[src/rtl/mem_stage_sram.sv]
// mem_stage_sram
//   Pipeline MEM stage in front of a 16-bit asynchronous SRAM.
//   - Each 32-bit load or store is split into two halfword accesses:
//     LO first (bits [15:0]), then HI (bits [31:16]).
//   - While an access is in progress, the stage stalls everything upstream.
//   - During a stall, the output register carries bubbles.
//
// Ports
//   clk, rst               clock (rising edge); synchronous active-low reset
//   WB_En_in, MEM_R_En_in,
//   MEM_W_En_in            control bits from the EXE stage register
//   dest_in                destination register number
//   ALU_result_in          ALU result / byte address for loads and stores
//   readdata_in            store data
//   WB_En, MEM_R_En, dest,
//   ALU_result, mem_data   registered outputs towards write-back
//   freeze                 combinational stall request, 1 = hold upstream
//   SRAM_ADDR, SRAM_WE_N   SRAM halfword address, active-low write strobe
//   sram_dq_out, sram_dq_oe,
//   sram_dq_in             split bidirectional SRAM data bus
module mem_stage_sram (
  input  logic        clk,
  input  logic        rst,
  input  logic        WB_En_in,
  input  logic        MEM_R_En_in,
  input  logic        MEM_W_En_in,
  input  logic [4:0]  dest_in,
  input  logic [31:0] ALU_result_in,
  input  logic [31:0] readdata_in,
  output logic        WB_En,
  output logic        MEM_R_En,
  output logic [4:0]  dest,
  output logic [31:0] ALU_result,
  output logic [31:0] mem_data,
  output logic        freeze,
  output logic [17:0] SRAM_ADDR,
  output logic        SRAM_WE_N,
  output logic [15:0] sram_dq_out,
  output logic        sram_dq_oe,
  input  logic [15:0] sram_dq_in
);

  typedef enum logic [1:0] {S_IDLE, S_LO, S_HI, S_DONE} state_t;

  state_t      r_state;
  state_t      w_next;
  logic [31:0] r_buf;
  logic        w_req;
  logic        w_is_wr;
  logic        w_is_rd;
  logic [16:0] w_word;

  // Simultaneous read and write requests are treated as a write.
  assign w_req   = MEM_R_En_in | MEM_W_En_in;
  assign w_is_wr = MEM_W_En_in;
  assign w_is_rd = MEM_R_En_in & ~MEM_W_En_in;

  // Word index is (addr - 1024)[18:2].
  // Subtracting 1024 never touches bits [1:0], so 256 is subtracted from
  // bits [18:2] directly. The result wraps modulo 2^17.
  assign w_word = ALU_result_in[18:2] - 17'd256;

  // State register
  always_ff @(posedge clk) begin
    if (!rst) r_state <= S_IDLE;
    else      r_state <= w_next;
  end

  // Next-state logic
  always_comb begin
    w_next = r_state;
    case (r_state)
      S_IDLE:  w_next = w_req ? S_LO : S_IDLE;
      S_LO:    w_next = S_HI;
      S_HI:    w_next = S_DONE;
      S_DONE:  w_next = S_IDLE;
      default: w_next = S_IDLE;
    endcase
  end

  // Outputs: stall request and SRAM bus.
  // All of them are forced inactive while reset is held.
  always_comb begin
    freeze      = 1'b0;
    SRAM_ADDR   = '0;
    SRAM_WE_N   = 1'b1;
    sram_dq_out = '0;
    sram_dq_oe  = 1'b0;
    if (rst) begin
      case (r_state)
        S_IDLE: freeze = w_req;
        S_LO, S_HI: begin
          freeze    = 1'b1;
          SRAM_ADDR = {w_word, (r_state == S_HI)};
          if (w_is_wr) begin
            SRAM_WE_N   = 1'b0;
            sram_dq_oe  = 1'b1;
            sram_dq_out = (r_state == S_HI) ? readdata_in[31:16] : readdata_in[15:0];
          end
        end
        default: ;
      endcase
    end
  end

  // Load buffer.
  // The asynchronous SRAM data is valid within the cycle, so it is
  // captured at the end of LO (low half) and HI (high half).
  always_ff @(posedge clk) begin
    if (!rst) begin
      r_buf <= '0;
    end else if (w_is_rd) begin
      if (r_state == S_LO) r_buf[15:0]  <= sram_dq_in;
      if (r_state == S_HI) r_buf[31:16] <= sram_dq_in;
    end
  end

  // Output register: a bubble is loaded while stalled.
  always_ff @(posedge clk) begin
    if (!rst || freeze) begin
      WB_En      <= 1'b0;
      MEM_R_En   <= 1'b0;
      dest       <= '0;
      ALU_result <= '0;
      mem_data   <= '0;
    end else begin
      WB_En      <= WB_En_in;
      MEM_R_En   <= MEM_R_En_in;
      dest       <= dest_in;
      ALU_result <= ALU_result_in;
      mem_data   <= (r_state == S_DONE && w_is_rd) ? r_buf : '0;
    end
  end

endmodule

[config.mk]
export PLATFORM = ihp-sg13g2
export DESIGN_NAME = mem_stage_sram
export DESIGN_NICKNAME = d
export VERILOG_FILES = /design/src/rtl/mem_stage_sram.sv
export SDC_FILE = /design/constraint.sdc
export NUM_CORES = 1
export LEC_CHECK = 0
export BUFFER_PORTS_ARGS = -buffer_cell sg13g2_buf_2
export CAP_MARGIN = 20
export CELL_PAD_IN_SITES_DETAIL_PLACEMENT = 1
export CELL_PAD_IN_SITES_GLOBAL_PLACEMENT = 1
export CORE_ASPECT_RATIO = 0.5
export CORE_MARGIN = 20
export CORE_UTILIZATION = 41
export CTS_BUF_LIST = sg13g2_buf_16
export CTS_CLUSTER_SIZE = 7
export DETAILED_ROUTE_END_ITERATION = 12
export GPL_TIMING_DRIVEN = 0
export PLACE_DENSITY_LB_ADDON = 0.25
export SLEW_MARGIN = 20
export SYNTH_ARGS = -nofsm -noshare
export SYNTH_HDL_FRONTEND = slang
export SYNTH_SLANG_ARGS = --single-unit
[constraint.sdc]
create_clock -name clk -period 1.8 [get_ports clk]
set_clock_uncertainty 0.05 [all_clocks]
set_input_delay 0.36 -clock clk [delete_from_list [all_inputs] [get_ports clk]]
set_output_delay 0.36 -clock clk [all_outputs]
set_load 0.02 [all_outputs]
[ihp-sg13g2_excerpts/config.mk]
# Some lines of ihp-sg13g2/config.mk
# A value set with ?= is a default, which the design's own settings replace.
export DONT_USE_CELLS += \
sg13g2_lgcp_1 \
sg13g2_sighold \
sg13g2_slgcp_1 \
sg13g2_dfrbp_2
export MIN_ROUTING_LAYER    ?= Metal2
export MAX_ROUTING_LAYER    ?= Metal5
[ihp-sg13g2_excerpts/tech.lef]
# Some lines of ihp-sg13g2/lef/sg13g2_tech.lef
LAYER Metal1
  TYPE ROUTING ;
  DIRECTION HORIZONTAL ;
  PITCH 0.42 ;
  WIDTH 0.16 ;
END Metal1
LAYER Metal2
  TYPE ROUTING ;
  DIRECTION VERTICAL ;
  PITCH 0.48 ;
  WIDTH 0.20 ;
END Metal2
LAYER Metal3
  TYPE ROUTING ;
  DIRECTION HORIZONTAL ;
  PITCH 0.42 ;
  WIDTH 0.20 ;
END Metal3
LAYER Metal4
  TYPE ROUTING ;
  DIRECTION VERTICAL ;
  PITCH 0.48 ;
  WIDTH 0.20 ;
END Metal4
LAYER Metal5
  TYPE ROUTING ;
  DIRECTION HORIZONTAL ;
  PITCH 0.42 ;
  WIDTH 0.20 ;
END Metal5
# Some lines of ihp-sg13g2/lef/sg13g2_stdcell.lef
SITE CoreSite
  CLASS CORE ;
  SIZE 0.48 BY 3.78 ;
END CoreSite
[ihp-sg13g2_excerpts/setRC.tcl]
# Some lines of ihp-sg13g2/setRC.tcl
# kohm/um and pF/um, for estimates until the routed wires are extracted.
set_layer_rc -layer Metal2 -resistance 2.53519E-03 -capacitance 1.69121E-04
set_layer_rc -layer Metal3 -resistance 1.54329E-03 -capacitance 1.82832E-04
set_layer_rc -layer Metal4 -resistance 6.31424E-04 -capacitance 1.66454E-04
set_layer_rc -layer Metal5 -resistance 6.84051E-04 -capacitance 8.57431E-05
set_wire_rc -signal -resistance 2.07259E-03 -capacitance 1.73072E-04
set_wire_rc -clock -resistance 2.48603E-03 -capacitance 1.44812E-04
[ihp-sg13g2_excerpts/cells.lib]
/* An excerpt, not the whole library; the values are those that the flow read. Cells: for some kinds
   of gate, the type with the most instances after synthesis of the first run. It also covers part
   of the worst setup path after layout of the first run. Some of that path's arcs have their delay
   table, with only the index points near the path's slews and loads. Of an arc's conditions, only
   those that set its delay on the path are kept. Further tables are examples, with their first few
   index points only. Other cells, attributes and tables are omitted. */
/* ihp-sg13g2/lib/sg13g2_stdcell_typ_1p20V_25C.lib */
library (sg13g2_stdcell_typ_1p20V_25C) {
  delay_model : table_lookup;
  capacitive_load_unit (1,pf);
  leakage_power_unit : "1pW";
  time_unit : "1ns";
  voltage_unit : "1V";
  input_threshold_pct_fall : 50;
  input_threshold_pct_rise : 50;
  nom_temperature : 25;
  nom_voltage : 1.2;
  output_threshold_pct_fall : 50;
  output_threshold_pct_rise : 50;
  slew_lower_threshold_pct_fall : 20;
  slew_lower_threshold_pct_rise : 20;
  slew_upper_threshold_pct_fall : 80;
  slew_upper_threshold_pct_rise : 80;
  operating_conditions (sg13g2_stdcell_typ_1p20V_25C) {
    process : 1;
    temperature : 25;
    voltage : 1.2;
  }
  power_lut_template (POWER_7x7ds1) {
    variable_1 : input_transition_time;
    variable_2 : total_output_net_capacitance;
  }
  lu_table_template (TIMING_DELAY_7x7ds1) {
    variable_1 : input_net_transition;
    variable_2 : total_output_net_capacitance;
  }
  power_lut_template (passive_POWER_7x1ds1) {
    variable_1 : input_transition_time;
  }
  cell (sg13g2_a21oi_1) {
    area : 9.072;
    cell_leakage_power : 114.477;
    pin (Y) {
      direction : "output";
      function : "!((A1*A2)+B1)";
      timing () {
        related_pin : "B1";
        timing_sense : negative_unate;
        timing_type : combinational;
        when : "(A1 * !A2)";
        cell_rise (TIMING_DELAY_7x7ds1) {
          index_1 ("0.0186, 0.0966, 0.174");
          index_2 ("0.001, 0.0234, 0.039");
          values ( \
            "0.0442518, 0.177882, 0.26846", \
            "0.0714742, 0.213119, 0.303945", \
            "0.0880628, 0.246723, 0.338496" \
          );
        }
      }
    }
    pin (A1) {
      direction : "input";
      capacitance : 0.00301392;
      rise_capacitance : 0.00298592;
      fall_capacitance : 0.00304192;
    }
    pin (A2) {
      direction : "input";
      capacitance : 0.00304949;
      rise_capacitance : 0.00309582;
      fall_capacitance : 0.00300316;
    }
    pin (B1) {
      direction : "input";
      capacitance : 0.00287829;
      rise_capacitance : 0.0029488;
      fall_capacitance : 0.00280779;
    }
  }
  cell (sg13g2_and2_1) {
    area : 9.072;
    cell_leakage_power : 137.61;
    pin (X) {
      direction : "output";
      function : "(A*B)";
      internal_power () {
        related_pin : "B";
        rise_power (POWER_7x7ds1) {
          index_1 ("0.0186, 0.0966");
          index_2 ("0.001, 0.0234");
          values ( \
            "0.00794628, 0.00835555", \
            "0.00769558, 0.00806195" \
          );
        }
      }
    }
    pin (A) {
      direction : "input";
      capacitance : 0.00254256;
      rise_capacitance : 0.00254437;
      fall_capacitance : 0.00254074;
    }
    pin (B) {
      direction : "input";
      capacitance : 0.00253612;
      rise_capacitance : 0.0025895;
      fall_capacitance : 0.00248274;
    }
  }
  cell (sg13g2_buf_2) {
    area : 9.072;
    pin (X) {
      direction : "output";
      function : "A";
      timing () {
        related_pin : "A";
        timing_sense : positive_unate;
        timing_type : combinational;
        cell_fall (TIMING_DELAY_7x7ds1) {
          index_1 ("0.0186, 0.0966");
          index_2 ("0.001, 0.0468");
          values ( \
            "0.0610477, 0.122568", \
            "0.0973287, 0.160149" \
          );
        }
      }
    }
    pin (A) {
      direction : "input";
      capacitance : 0.00261926;
      rise_capacitance : 0.002663;
      fall_capacitance : 0.00257552;
    }
  }
  cell (sg13g2_buf_4) {
    area : 14.5152;
    pin (X) {
      direction : "output";
      function : "A";
      timing () {
        related_pin : "A";
        timing_sense : positive_unate;
        timing_type : combinational;
        cell_rise (TIMING_DELAY_7x7ds1) {
          index_1 ("0.0186, 0.0966");
          index_2 ("0.001, 0.0936");
          values ( \
            "0.0708627, 0.146472", \
            "0.112562, 0.189354" \
          );
        }
        cell_fall (TIMING_DELAY_7x7ds1) {
          index_1 ("0.0186, 0.0966");
          index_2 ("0.001, 0.0936");
          values ( \
            "0.0624446, 0.126646", \
            "0.0998451, 0.165055" \
          );
        }
      }
    }
    pin (A) {
      direction : "input";
      capacitance : 0.00370215;
      rise_capacitance : 0.0038592;
      fall_capacitance : 0.00354511;
    }
  }
  cell (sg13g2_dfrbpq_1) {
    area : 48.9888;
    cell_leakage_power : 510.516;
    pin (Q) {
      direction : "output";
      function : "IQ";
    }
    pin (CLK) {
      direction : "input";
      capacitance : 0.00276968;
      rise_capacitance : 0.00296935;
      fall_capacitance : 0.00253673;
      internal_power () {
        rise_power (passive_POWER_7x1ds1) {
          index_1 ("0.0186, 0.0966, 0.174");
          values ( \
            "0.0110468, 0.0106605, 0.0106869" \
          );
        }
      }
    }
    pin (D) {
      direction : "input";
      capacitance : 0.00141962;
      rise_capacitance : 0.00140953;
      fall_capacitance : 0.00142972;
    }
    pin (RESET_B) {
      direction : "input";
      capacitance : 0.00508666;
      rise_capacitance : 0.00509659;
      fall_capacitance : 0.00507838;
    }
    ff (IQ,IQN) {
      clear : "RESET_B'";
      clocked_on : "CLK";
      next_state : "D";
    }
  }
  cell (sg13g2_dfrbpq_2) {
    area : 50.8032;
    pin (Q) {
      direction : "output";
      function : "IQ";
      timing () {
        related_pin : "CLK";
        timing_sense : non_unate;
        timing_type : rising_edge;
        cell_rise (TIMING_DELAY_7x7ds1) {
          index_1 ("0.0186, 0.0966");
          index_2 ("0.001, 0.0468, 0.078");
          values ( \
            "0.167479, 0.239245, 0.282804", \
            "0.205028, 0.276785, 0.320311" \
          );
        }
      }
    }
    pin (CLK) {
      direction : "input";
      capacitance : 0.00277906;
      rise_capacitance : 0.00297907;
      fall_capacitance : 0.00254571;
    }
    pin (D) {
      direction : "input";
      capacitance : 0.00142328;
      rise_capacitance : 0.00141333;
      fall_capacitance : 0.00143324;
    }
    pin (RESET_B) {
      direction : "input";
      capacitance : 0.00513072;
      rise_capacitance : 0.00514108;
      fall_capacitance : 0.00512209;
    }
    ff (IQ,IQN) {
      clear : "RESET_B'";
      clocked_on : "CLK";
      next_state : "D";
    }
  }
  cell (sg13g2_nand3_1) {
    area : 9.072;
    pin (Y) {
      direction : "output";
      function : "!(A*B*C)";
      timing () {
        related_pin : "A";
        timing_sense : negative_unate;
        timing_type : combinational;
        cell_fall (TIMING_DELAY_7x7ds1) {
          index_1 ("0.0186, 0.0966");
          index_2 ("0.001, 0.0234, 0.039");
          values ( \
            "0.0439296, 0.180243, 0.273306", \
            "0.0694206, 0.217081, 0.310674" \
          );
        }
      }
    }
    pin (A) {
      direction : "input";
      capacitance : 0.00287977;
      rise_capacitance : 0.00291574;
      fall_capacitance : 0.0028438;
    }
    pin (B) {
      direction : "input";
      capacitance : 0.00300949;
      rise_capacitance : 0.00311491;
      fall_capacitance : 0.00290407;
    }
    pin (C) {
      direction : "input";
      capacitance : 0.00297917;
      rise_capacitance : 0.00310025;
      fall_capacitance : 0.00285809;
    }
  }
  cell (sg13g2_xor2_1) {
    area : 14.5152;
    pin (X) {
      direction : "output";
      function : "(A^B)";
      timing () {
        related_pin : "A";
        timing_sense : positive_unate;
        timing_type : combinational;
        when : "!B";
        cell_rise (TIMING_DELAY_7x7ds1) {
          index_1 ("0.0186, 0.0966");
          index_2 ("0.001, 0.0234");
          values ( \
            "0.0718354, 0.20564", \
            "0.108702, 0.241829" \
          );
        }
      }
    }
    pin (A) {
      direction : "input";
      capacitance : 0.00574527;
      rise_capacitance : 0.00581365;
      fall_capacitance : 0.00567688;
    }
    pin (B) {
      direction : "input";
      capacitance : 0.00513561;
      rise_capacitance : 0.00521677;
      fall_capacitance : 0.00505445;
    }
  }
}
Word level (Yosys, flattened, before mapping)
Cells that the tools add are included.
{"block": "totals", "reg_bits": 105, "in_bits": 90, "output_inout_bits": 108}
{"block": "op_classes", "n_addsub": 1, "eq_ne": 3, "muxes": 16, "bitwise": 4, "reduce_logical": 8}
{"operator": "two-way mux 16 bit", "count": 4}
{"operator": "two-way mux 18 bit", "count": 2}
{"operator": "subtractor 17 x 9 -> 17 bit (second input constant)", "count": 1}
{"operator": "two-way mux 1 bit", "count": 8}
{"operator": "one-hot mux 2 bit (4 select lines)", "count": 1}
{"operator": "== test 2 bit (second input constant)", "count": 2}
{"operator": "AND reduction 2 bit", "count": 2}
{"operator": "OR reduction 2 bit", "count": 2}
{"operator": "== test 2 x 1 -> 1 bit (second input constant)", "count": 1}
{"operator": "logical NOT 2 bit", "count": 1}
{"operator": "inverter 1 bit", "count": 2}
{"operator": "one-hot mux 1 bit (2 select lines)", "count": 1}
{"operator": "AND 1 bit", "count": 1}
{"operator": "logical AND 1 bit", "count": 1}
{"operator": "logical NOT 1 bit", "count": 1}
{"operator": "logical OR 1 bit", "count": 1}
{"operator": "bitwise OR 1 bit", "count": 1}

Longest topological paths before layout
Gate-level depths: netlist of the first run.
{"block": "depth", "ltp_word": 6, "depth_mapped": 6}

Worst setup path before layout of the first run
OpenSTA, ideal clock, no wires.
{"block": "synth_path", "path_type": "input to output", "from": "input ALU_result_in[10]", "to": "output SRAM_ADDR[17]", "arrival_ns": 1.017, "path_slack_ns": 0.373, "cell_stages": 4, "n_path_buf": 1, "path_cell_list": "or4_1 > buf_1 > or3_1 > a21oi_1"}
{"block": "synth_via", "elab_chain_len": 3}
{"element": "start, declared", "line_no": "28", "rtl": "input logic [31:0] ALU_result_in,"}
{"element": "subtractor 17 x 9 -> 17 bit", "line_no": "61", "rtl": "assign w_word = ALU_result_in[18:2] - 17'd256;"}
{"element": "two-way mux 18 bit", "line_no": "90", "rtl": "case (r_state)"}
{"element": "two-way mux 18 bit", "line_no": "89", "rtl": "if (rst) begin"}
{"element": "end, declared", "line_no": "36", "rtl": "output logic [17:0] SRAM_ADDR,"}
No other way between the ends.

Worst setup path after layout of the first run
{"block": "layout_path", "from": "register r_state[0]", "to": "output sram_dq_out[13]"}
{"block": "layout_via", "elab_chain_len": 5, "elab_cells_between_ends": 7, "cone_classes": "eq/ne (2); mux (4); reduce/logical (1)"}
{"element": "start, declared", "line_no": "45", "rtl": "state_t r_state;"}
{"element": "start signal, assigned", "line_no": "66", "rtl": "else r_state <= w_next;"}
{"element": "== test 2 bit", "line_no": "90, 98"}
{"element": "two-way mux 16 bit", "line_no": "98", "rtl": "sram_dq_out = (r_state == S_HI) ? readdata_in[31:16] : readdata_in[15:0];"}
{"element": "two-way mux 16 bit", "line_no": "95", "rtl": "if (w_is_wr) begin"}
{"element": "two-way mux 16 bit *", "line_no": "90"}
{"element": "two-way mux 16 bit *", "line_no": "89"}
{"element": "end, declared", "line_no": "38", "rtl": "output logic [15:0] sram_dq_out,"}
Every way passes the cells marked *; elsewhere a longest branch is shown, timed or not.

The excerpt's cells in the synthesized netlist of the first run
{"cell": "dfrbpq_1", "count": 105, "total_area_um2": 5143.8}
{"cell": "and2_1", "count": 79, "total_area_um2": 716.7}
{"cell": "a21oi_1", "count": 54, "total_area_um2": 489.9}
{"cell": "nand3_1", "count": 33, "total_area_um2": 299.4}
{"cell": "buf_2", "count": 8, "total_area_um2": 72.6}
{"cell": "xor2_1", "count": 3, "total_area_um2": 43.5}
{"cell": "buf_4", "count": 2, "total_area_um2": 29.0}
{"cell": "types not in the excerpt (19)", "count": 125, "total_area_um2": 1201.1}
{"cell": "all cells", "count": 409, "total_area_um2": 7996.1}

Worst setup path after layout of the first run, arc by arc
Loads are pin plus wire capacitance. Wire resistance can move a delay away from a plain table lookup.
{"block": "layout_launch", "path_type": "register to output", "launch_clk_at_ns": 0.2129}
{"cell": "dfrbpq_2", "pins": "CLK->Q", "edges": "rise->rise", "wire_delay_in_ns": 0.0000, "input_transition_ns": 0.0274, "fanout": 1, "output_load_pF": 0.0113, "cell_delay_ns": 0.1878}
{"cell": "buf_8", "pins": "A->X", "edges": "rise->rise", "wire_delay_in_ns": 0.0001, "input_transition_ns": 0.0370, "fanout": 3, "output_load_pF": 0.0134, "cell_delay_ns": 0.0696}
{"cell": "buf_4", "pins": "A->X", "edges": "rise->rise", "wire_delay_in_ns": 0.0001, "input_transition_ns": 0.0210, "fanout": 8, "output_load_pF": 0.0383, "cell_delay_ns": 0.1023}
{"cell": "xor2_1", "pins": "A->X", "edges": "rise->rise", "wire_delay_in_ns": 0.0006, "input_transition_ns": 0.0530, "fanout": 2, "output_load_pF": 0.0080, "cell_delay_ns": 0.1295}
{"cell": "nand3_1", "pins": "A->Y", "edges": "rise->fall", "wire_delay_in_ns": 0.0001, "input_transition_ns": 0.0918, "fanout": 1, "output_load_pF": 0.0047, "cell_delay_ns": 0.0923}
{"cell": "buf_2", "pins": "A->X", "edges": "fall->fall", "wire_delay_in_ns": 0.0000, "input_transition_ns": 0.0730, "fanout": 2, "output_load_pF": 0.0094, "cell_delay_ns": 0.0978}
{"cell": "buf_4", "pins": "A->X", "edges": "fall->fall", "wire_delay_in_ns": 0.0001, "input_transition_ns": 0.0288, "fanout": 8, "output_load_pF": 0.0377, "cell_delay_ns": 0.0924}
{"cell": "buf_4", "pins": "A->X", "edges": "fall->fall", "wire_delay_in_ns": 0.0002, "input_transition_ns": 0.0423, "fanout": 3, "output_load_pF": 0.0125, "cell_delay_ns": 0.0818}
{"cell": "buf_4", "pins": "A->X", "edges": "fall->fall", "wire_delay_in_ns": 0.0000, "input_transition_ns": 0.0251, "fanout": 8, "output_load_pF": 0.0393, "cell_delay_ns": 0.0918}
{"cell": "a21oi_1", "pins": "B1->Y", "edges": "fall->rise", "wire_delay_in_ns": 0.0002, "input_transition_ns": 0.0435, "fanout": 1, "output_load_pF": 0.0038, "cell_delay_ns": 0.0702}
{"cell": "buf_2", "pins": "A->X", "edges": "rise->rise", "wire_delay_in_ns": 0.0000, "input_transition_ns": 0.0613, "fanout": 1, "output_load_pF": 0.0309, "cell_delay_ns": 0.1223}
{"block": "layout_path_end", "arrival_ns": 1.3534, "required_ns": 1.3900, "path_slack_ns": 0.0366}

==> results of run 1 <==
==> cells in the final DEF, fill, tap and decap left out <==
cell type,n
or4_1,3
or2_1,5
buf_4,6
nor2b_2,3
nand3b_1,1
nand2b_2,1
nor3_1,2
inv_2,1
and4_1,1
buf_2,210
and2_1,79
nor2_2,1
dfrbpq_1,103
inv_1,9
nor2_1,4
xor2_1,3
nand2_1,35
tiehi,105
or3_1,3
o21ai_1,37
a21oi_1,52
buf_8,9
buf_16,17
nand3_1,33
buf_1,33
a21oi_2,3
nand2b_1,2
dfrbpq_2,2
nand2_2,1
==> state kept, by name, summed over array words and instances (netlist names) <==
register and flops:
ALU_result 32, mem_data 32, dest 5, WB_En 1, r_buf 32, MEM_R_En 1, r_state 2
==> power by group <==
part	switching (uW)	internal, uW
clock	682	1370
sequential	11.5	3230
combinational	279	200
==> synthesized netlist by cell type <==
cell      number
xor2_1         3
and4_1         1
nand2_1       35
tiehi          1
inv_1          2
o21ai_1       37
or4_1          3
nor3_1         2
buf_8          8
buf_4          2
nor2b_2        3
and2_1        79
or2_1          5
nand3_1       33
buf_2          8
nor2_2         1
nand2_2        1
buf_1         13
nand3b_1       1
or3_1          3
nor2_1         4
a21oi_2        1
inv_2          1
nand2b_1       3
a21oi_1       54
dfrbpq_1     105
==> routing by layer <==
layer,wire [um],global-route usage,vias to the layer above,share of wire
Metal4,333,0.00224,2,0.016
Metal2,11900,0.209,1619,0.57
Metal1,-,-,2045,-
Metal5,6,0,-,0.00029
Metal3,8610,0.127,42,0.41
==> through the flow <==
step / setup slack (ns) / instance area, sq um / total power (uW) / hold slack [ns]
2_1_floorplan: 0.373 / 8750 / 3510 / 0.206
3_3_place_gp: 0.218 / 10500 / 3690 / 0.210
3_5_place_dp: -0.0642 / 10700 / 3730 / 0.214
4_1_cts: 0.000518 / 11600 / 5810 / 0.206
5_1_grt: -0.0276 / 11600 / 5930 / 0.205
6_report: 0.0366 / 11600 / 5780 / 0.217
==> kinds of logic (layout without fill, tap and decap cells) <==
family                 count (synthesis)  after routing  synth area share
AND/OR/NAND/NOR                      174            174             0.195
flip-flops                           105            105             0.643
AO/OA/AOI/OAI                         92             92             0.105
buffers and inverters                 34            285            0.0504
XOR/XNOR                               3              3           0.00545
other                                  1            105          0.000908
==> layout make-up <==
type | instances | area, sq um | share of cell area
Multi-Input combinational cell | 269 | 2460 | 0.211
Timing Repair Buffer | 228 | 2060 | 0.177
Clock buffer | 17 | 771 | 0.0663
Inverter | 3 | 18.1 | 0.00156
Buffer | 30 | 379 | 0.0326
Clock inverter | 7 | 38.1 | 0.00327
Tie cell | 105 | 762 | 0.0655
Sequential cell | 105 | 5150 | 0.442
==> worst min path at each step <==
stage / start / end / slack (ns) / depth (start not counted)
final: r_buf[20] / mem_data[20] / 0.22 / 1
after global routing: ALU_result_in[23] / ALU_result[23] / 0.21 / 2
after CTS: r_buf[20] / mem_data[20] / 0.21 / 1
after detailed placement: r_buf[17] / mem_data[17] / 0.21 / 1
after global placement: r_buf[17] / mem_data[17] / 0.21 / 1
after floorplan: r_buf[0] / mem_data[0] / 0.21 / 1
==> timing repair <==
action	4_1_cts	5_1_grt
resized for setup	13	9
setup endpoints to repair	26	23
setup buffers	1	2
hold buffers	0	0
pin swaps	1	2
==> results.toml, run 1 <==
[timing]
drv_fanout = 1
tightest_slew_ns = 0.218
period_share = 0.980
drv_slew = 0
setup_tns_ns = 0
hold_viol_final = 0
period_minus_slack_ns = 1.76
slew_headroom = 0.913
timing.fmax_ghz = 0.567
finalSetupViolCount = 0

[yosys]
yosysWarnings = 1
synth_top_cell_by_area = "dfrbpq_1"
yosysTopAreaCellShare = 0.643
synth_cells = 409
yosys.cell_types.count = 26
syn_area_sq_um = 8000
avgSynthCellArea_sq_um = 19.6
synthTopCellsByArea = "dfrbpq_1 64%, and2_1 9.0%, a21oi_1 6.1%, o21ai_1 4.2%, nand3_1 3.7%"
ys_seq_area_frac = 0.643
ys_ff_latch = 105

[cts]
cts_root_buf = "buf_16"
cts_buffer_depth = 2
cts_made_buffers = 17
cts_tree = "built"
h-tree-depth = 4
clk_latency_ns = 0.21
clkTransAtPathRegs_ns = 0.03
clock-sinks = 105

[layout]
syn_to_final_growth_pct = 45.6
num-fill-cells = 1209
antenna_cells = 0
final_nets = 849
drive_above_1_share = 0.332
fin_util = 0.624
fin_cells = 764

[worst_hold_path]
hp-class = "reg2reg"

[setup_path]
endpoint = "sram_dq_out[13]"
endpoint_kind = "primary output"
cp_slowest_cell = "dfrbpq_2"
startpoint = "r_state[0]"
cp.required_ns = 1.39
crit_chain = "buf_8, buf_4, xor2_1, nand3_1, buf_2, buf_4, buf_4, buf_4, a21oi_1, buf_2"
worstSetupStartpointType = "register"
worst-setup-path-type = "reg2out"
r2r_start = "r_state[0]"
rr_endpoint = "ALU_result[11]"
path_depth = 10
rr_worst_depth = 9
worstPathMaxFanout = 8
r2r_slack_ns = 0.29
path_common_cell = "buf_4"
crit_family = "buffers and inverters"
path_buf_inv = 7
cpPeakStageDelay_ns = 0.19
arrival_ns = 1.35

[placed_design]
dp.final_hpwl_mm = 17.3
port-buffer-count = 196
place_inst = 738
place.gp.congestion = 0.565

[drt]
first_pass_iters = 4
vias = 3708
via_per_inst = 4.85
ant_nets = 0
wl_per_cell_um = 27.3
drtIter0Drc = 143
drc_errors = 0
wl_mm = 20.8

[global_routing]
grt_pass1_vias = 4085
antenna_found_initial = 0
grt_overflow = 0
grt_max_degree = 17
track_usage = 0.0825
grt_pass1_wl_mm = 30.2

[floorplanning]
core_sq_um = 18600
die_w_um = 237
die_area_sq_um = 33000
io_pins = 198
initial_core_util = 0.429
num_tap_cells = 0
fp-row-count = 25
die_h_um = 139

[status]
status = "finished with violations"
violations = "max-fanout violations"

[flow_run]
maxCapViolations = 0

[pwr]
p_leak_uw = 0.443
power.density_nw_per_um2 = 496
vdd_drop_max_v = 0.0156
No activity file was read; power rests on OpenSTA's default activity.
==> run 2: changes to the inputs <==
--- a/config.mk
+++ b/config.mk
@@ -11,7 +11,7 @@
 export CELL_PAD_IN_SITES_GLOBAL_PLACEMENT = 1
 export CORE_ASPECT_RATIO = 0.5
 export CORE_MARGIN = 20
-export CORE_UTILIZATION = 41
+export CORE_UTILIZATION = 38
 export CTS_BUF_LIST = sg13g2_buf_16
 export CTS_CLUSTER_SIZE = 7
 export DETAILED_ROUTE_END_ITERATION = 12
==> constraint.sdc (replaced) <==
create_clock -name clk -period 1.98 [get_ports clk]
set_clock_uncertainty 0.05 [all_clocks]
set_input_delay 0.396 -clock clk [delete_from_list [all_inputs] [get_ports clk]]
set_output_delay 0.396 -clock clk [all_outputs]
set_load 0.02 [all_outputs]
==> run 2 against run 1 <==
Net effect: the flow still finishes with violations (max-fanout violations); routed wire length is 0.25% lower; sequential share of layout area up 0.17 points; setup slack better by 0.079 ns; clock power decreased by 9%; flip-flop and latch count unchanged; total power fell by 9.2%; die area increased by 6.1%; clock-buffer cell count stayed put; largest power group unchanged.
==> results.toml, run 2 (synthesis results as in run 1) <==
[drt]
ant_nets = 0
vias = 3711
wl_mm = 20.8
route.layer.metal2.wl_mm = 12.6
first_pass_iters = 4
routed-wl-metal3_mm = 8.09
wl_per_cell_um = 27.2
drtIter0Drc = 101
drc_errors = 0
via_per_inst = 4.86
wl_metal4_um = 89

[status]
violations = "max-fanout violations"
status = "finished with violations"

[layout]
final_common_cell = "buf_2"
final_nets = 848
fin_util = 0.575
drive_above_1_share = 0.322
top_regs = "ALU_result: 32 flops, mem_data: 32 flops, r_buf: 32 flops"
antenna_cells = 0
layout_common_cells = "209 x buf_2, 105 x dfrbpq_1, 105 x tiehi"
syn_to_final_growth_pct = 44.9

[global_routing]
antenna_found_initial = 0
grt_pass1_wl_mm = 30.0
grt_overflow = 0
grt_max_degree = 17
grt_pass1_vias = 4007
track_usage = 0.0787

[cts]
cts_root_buf = "buf_16"
h-tree-depth = 4
cts_tree = "built"
clkTransAtPathRegs_ns = 0.03
clk_latency_ns = 0.21
cts_buffer_depth = 2
cts_hold_buf = 0
clock-sinks = 105
cts_made_buffers = 17

[floorplanning]
fp-row-count = 26
die_w_um = 245
die_h_um = 143
initial_core_util = 0.397
num_tap_cells = 0
core_sq_um = 20100
io_pins = 198
die_area_sq_um = 35000

[setup_path]
startpoint = "r_state[0]"
worst-setup-path-type = "reg2out"
arrival_ns = 1.42
cpPeakStageDelay_ns = 0.18
path_common_cell = "buf_2"
r2r_start = "r_state[0]"
endpoint_kind = "primary output"
cp.required_ns = 1.53
cp_slowest_cell = "dfrbpq_1"
worstSetupStartpointType = "register"
crit_chain = "buf_8, buf_2, xor2_1, buf_1, nand2_2, buf_4, inv_2, buf_2, and2_1, buf_2"
worstPathMaxFanout = 8

[flow_run]
maxCapViolations = 0

[worst_hold_path]
worstHoldStart = "r_buf[8]"
hp-class = "reg2reg"

[placed_design]
port-buffer-count = 196
dp.final_hpwl_mm = 17.2
place.gp.congestion = 0.538

[timing]
hold_viol_final = 0
period_share = 0.942
tightest_slew_ns = 0.217
drv_fanout = 1
rsz0062_at_grt = "false"
timing.fmax_ghz = 0.536
period_minus_slack_ns = 1.86
slew_headroom = 0.913
drv_slew = 0
setup_tns_ns = 0
finalSetupViolCount = 0

[pwr]
p_leak_uw = 0.539
vdd_drop_max_v = 0.00644
power.density_nw_per_um2 = 453
## run 2: path summary, 6_finish.rpt
path / endpoint / slack, ns / cells after the start
setup / recovery: SRAM_ADDR[6] / 0.12 / 10
hold / removal: mem_data[8] / 0.22 / 1
setup reg to reg: ALU_result[28] / 0.41 / 9
hold reg to reg: mem_data[8] / 0.22 / 1
## run 2: through the flow
step / total power, uW / cell area (sq um) / worst slack [ns] / std cells / hold WS [ns]
5_1_grt: 5400 / 11600 / 0.0129 / 763 / 0.220
3_5_place_dp: 3390 / 10700 / 0.102 / 738 / 0.214
4_1_cts: 5300 / 11600 / 0.0161 / 763 / 0.196
2_1_floorplan: 3190 / 8750 / 0.481 / 513 / 0.206
3_3_place_gp: 3350 / 10500 / 0.309 / 709 / 0.212
6_report: 5250 / 11600 / 0.115 / 763 / 0.219
## run 2: routing by layer
metal | GRT usage | up-vias | part of all wire
Metal5 | 0 | - | 0
Metal3 | 0.112 | 24 | 0.39
Metal2 | 0.217 | 1635 | 0.61
Metal1 | - | 2052 | -
Metal4 | 0 | 0 | 0.0043
## run 2: layout make-up
| type | instances | area [sq um] |
|---|---|---|
| Fill cell | 1343 | 8560 |
| Sequential cell | 105 | 5140 |
| Multi-Input combinational cell | 269 | 2440 |
| Timing Repair Buffer | 226 | 2030 |
| Clock buffer | 17 | 771 |
| Tie cell | 105 | 762 |
| Buffer | 31 | 385 |
| Clock inverter | 7 | 38.1 |
| Inverter | 3 | 18.1 |
## run 2: power breakdown
part	total, uW	internal (uW)	switching [uW]
combinational	426	175	251
clock	1870	1250	624
sequential	2950	2940	10.5
## run 2: worst max-delay path, delay by kind of cell (launching register included)
kind / cells / cell delay, ns
xor+xnor: 1 / 0.16
simple gates: 2 / 0.21
flops: 1 / 0.18
buf+inv: 7 / 0.65
## run 2: what timing repair did
| action | CTS | global route |
|---|---|---|
| pin swaps | 1 | 0 |
| resized for setup | 4 | 7 |
| setup endpoints to repair | 16 | 22 |
| setup buffers | 1 | 0 |
| hold endpoints to repair | 0 | 0 |
==> run 3: changes to the inputs <==
--- a/config.mk
+++ b/config.mk
@@ -7,11 +7,11 @@
 export LEC_CHECK = 0
 export BUFFER_PORTS_ARGS = -buffer_cell sg13g2_buf_2
 export CAP_MARGIN = 20
-export CELL_PAD_IN_SITES_DETAIL_PLACEMENT = 1
-export CELL_PAD_IN_SITES_GLOBAL_PLACEMENT = 1
+export CELL_PAD_IN_SITES_DETAIL_PLACEMENT = 0
+export CELL_PAD_IN_SITES_GLOBAL_PLACEMENT = 2
 export CORE_ASPECT_RATIO = 0.5
 export CORE_MARGIN = 20
-export CORE_UTILIZATION = 38
+export CORE_UTILIZATION = 32
 export CTS_BUF_LIST = sg13g2_buf_16
 export CTS_CLUSTER_SIZE = 7
 export DETAILED_ROUTE_END_ITERATION = 12
==> run 3 against run 2 <==
Net effect: the run still ends with max-fanout violations unresolved; sequential share of layout area about the same; design area about the same; die area increased by 14%; first-iteration DRC count is 26% lower; clock-buffer cell count stayed put; core utilization shrank 8.5 points; largest power group unchanged.
==> results.toml, run 3 (synthesis results as in run 1) <==
[status]
status = "finished with violations"
violations = "max-fanout violations"

[placed_design]
port-buffer-count = 196
place.gp.congestion = 0.544
post-place-ws_ns = 0.0927
dp.final_hpwl_mm = 16.2

[drt]
first_pass_iters = 4
wl_metal4_um = 136
wl_mm = 19.4
drtIter0Drc = 75
via_per_inst = 4.74
vias = 3613
drc_errors = 0
routed-wl-metal3_mm = 7.95
ant_nets = 0
route.layer.metal2.wl_mm = 11.3
wl_per_cell_um = 25.4

[global_routing]
grt_pass1_vias = 3823
grt_pass1_wl_mm = 28.2
grt_overflow = 0
grt_max_degree = 17
antenna_found_initial = 0
track_usage = 0.0627

[floorplanning]
die_h_um = 152
initial_core_util = 0.338
die_w_um = 264
num_tap_cells = 0
die_area_sq_um = 40000
fp-row-count = 28
core_sq_um = 23600
io_pins = 198

[setup_path]
endpoint_kind = "primary output"
rr_endpoint = "ALU_result[13]"
rr_worst_depth = 9
cp_slowest_cell = "dfrbpq_1"
worstPathMaxFanout = 8
endpoint = "SRAM_ADDR[1]"
path_common_cell = "buf_2"
cp.required_ns = 1.53
arrival_ns = 1.40
worstSetupStartpointType = "register"
r2r_start = "r_state[1]"
cpPeakStageDelay_ns = 0.18
worst-setup-path-type = "reg2out"
startpoint = "r_state[1]"
r2r_slack_ns = 0.43
crit_chain = "buf_8, buf_2, xor2_1, nand2_2, buf_2, inv_2, buf_1, and2_1, buf_2"

[timing]
setup_tns_ns = 0
finalSetupViolCount = 0
drv_fanout = 1
drv_slew = 0
timing.fmax_ghz = 0.541
period_minus_slack_ns = 1.85
tightest_slew_ns = 0.234
setup_ws_ns = 0.130
rsz0062_at_grt = "false"
period_share = 0.934
slew_headroom = 0.907
hold_viol_final = 0

[cts]
clk_latency_ns = 0.21
cts_tree = "built"
cts_buffer_depth = 2
h-tree-depth = 4
cts_hold_buf = 0
clkTransAtPathRegs_ns = 0.03
clock-sinks = 105
cts_made_buffers = 17
cts_root_buf = "buf_16"

[layout]
final_nets = 848
antenna_cells = 0
final_common_cell = "buf_2"
syn_to_final_growth_pct = 44.9
layout_common_cells = "207 x buf_2, 105 x dfrbpq_1, 105 x tiehi"
fin_util = 0.490
top_regs = "ALU_result: 32 flops, mem_data: 32 flops, r_buf: 32 flops"
num-fill-cells = 1409
drive_above_1_share = 0.320

[flow_run]
maxCapViolations = 0

[pwr]
p_switching_uw = 869
p_leak_uw = 0.820
p_seq_frac = 0.563
p_int_uw = 4360
p_sw_frac = 0.166
power.density_nw_per_um2 = 451
clkPwrFrac = 0.357
combPwrFrac = 0.079
vdd_drop_max_v = 0.00553

[worst_hold_path]
hp-class = "reg2reg"
[run 3: cell count changes in the layout (fill, tap and decap cells not counted)]
cell and change:
buf_1 +2, buf_2 -2
[run 3: area by class of cell]
cell class	instances	area [sq um]	area share
clock buffer	17	771	0.0666
sequential	105	5140	0.444
clock inverter	7	38.1	0.00329
inverter	3	18.1	0.00157
buffer	31	385	0.0332
timing repair buffer	226	2020	0.175
tie	105	762	0.0658
multi-input combinational	269	2440	0.211
[run 3: worst max-delay path: cells and delay by family (launching register included)]
kind,cells,cell delay [ns]
flops,1,0.18
simple gates,2,0.23
buf+inv,6,0.61
xor+xnor,1,0.17
[run 3: layer usage]
metal   global-route usage  part of all wire  up-vias
Metal2               0.162              0.58     1548
Metal4                   0            0.0070        0
Metal1                   -                 -     2053
Metal5                   0                 0        -
Metal3              0.0960              0.41       12
[run 3: power groups by stage]
stage               clock network (uW)  registers (uW)  logic (uW)
floorplan                            0            2990         203
global placement                     0            2970         389
detailed placement                   0            2970         412
finish                            1870            2950         415
global route                      1970            2950         458
CTS                               1920            2950         415
[run 3: repair_timing]
item / in CTS / in global routing
resized for setup: 4 / 5
setup buffers: 0 / 1
setup endpoints to repair: 17 / 22
pin swaps: 1 / 2
[run 3: worst min path at each step]
| stage | end | slack, ns | cells after the start | start |
|---|---|---|---|---|
| detailed placement | mem_data[29] | 0.21 | 1 | r_buf[29] |
| CTS | mem_data[5] | 0.20 | 1 | r_buf[5] |
| floorplan | mem_data[0] | 0.21 | 1 | r_buf[0] |
| finish | mem_data[29] | 0.22 | 1 | r_buf[29] |
| global route | mem_data[5] | 0.22 | 1 | r_buf[5] |
| global placement | mem_data[16] | 0.21 | 1 | r_buf[16] |
[run 3: per-stage QoR]
step	power (uW)	instance area [sq um]	cells	hold slack (ns)
floorplan	3190	8750	513	0.206
CTS	5280	11600	762	0.198
global route	5380	11600	763	0.217
detailed placement	3380	10700	738	0.214
global placement	3360	10500	709	0.214
finish	5230	11600	763	0.218
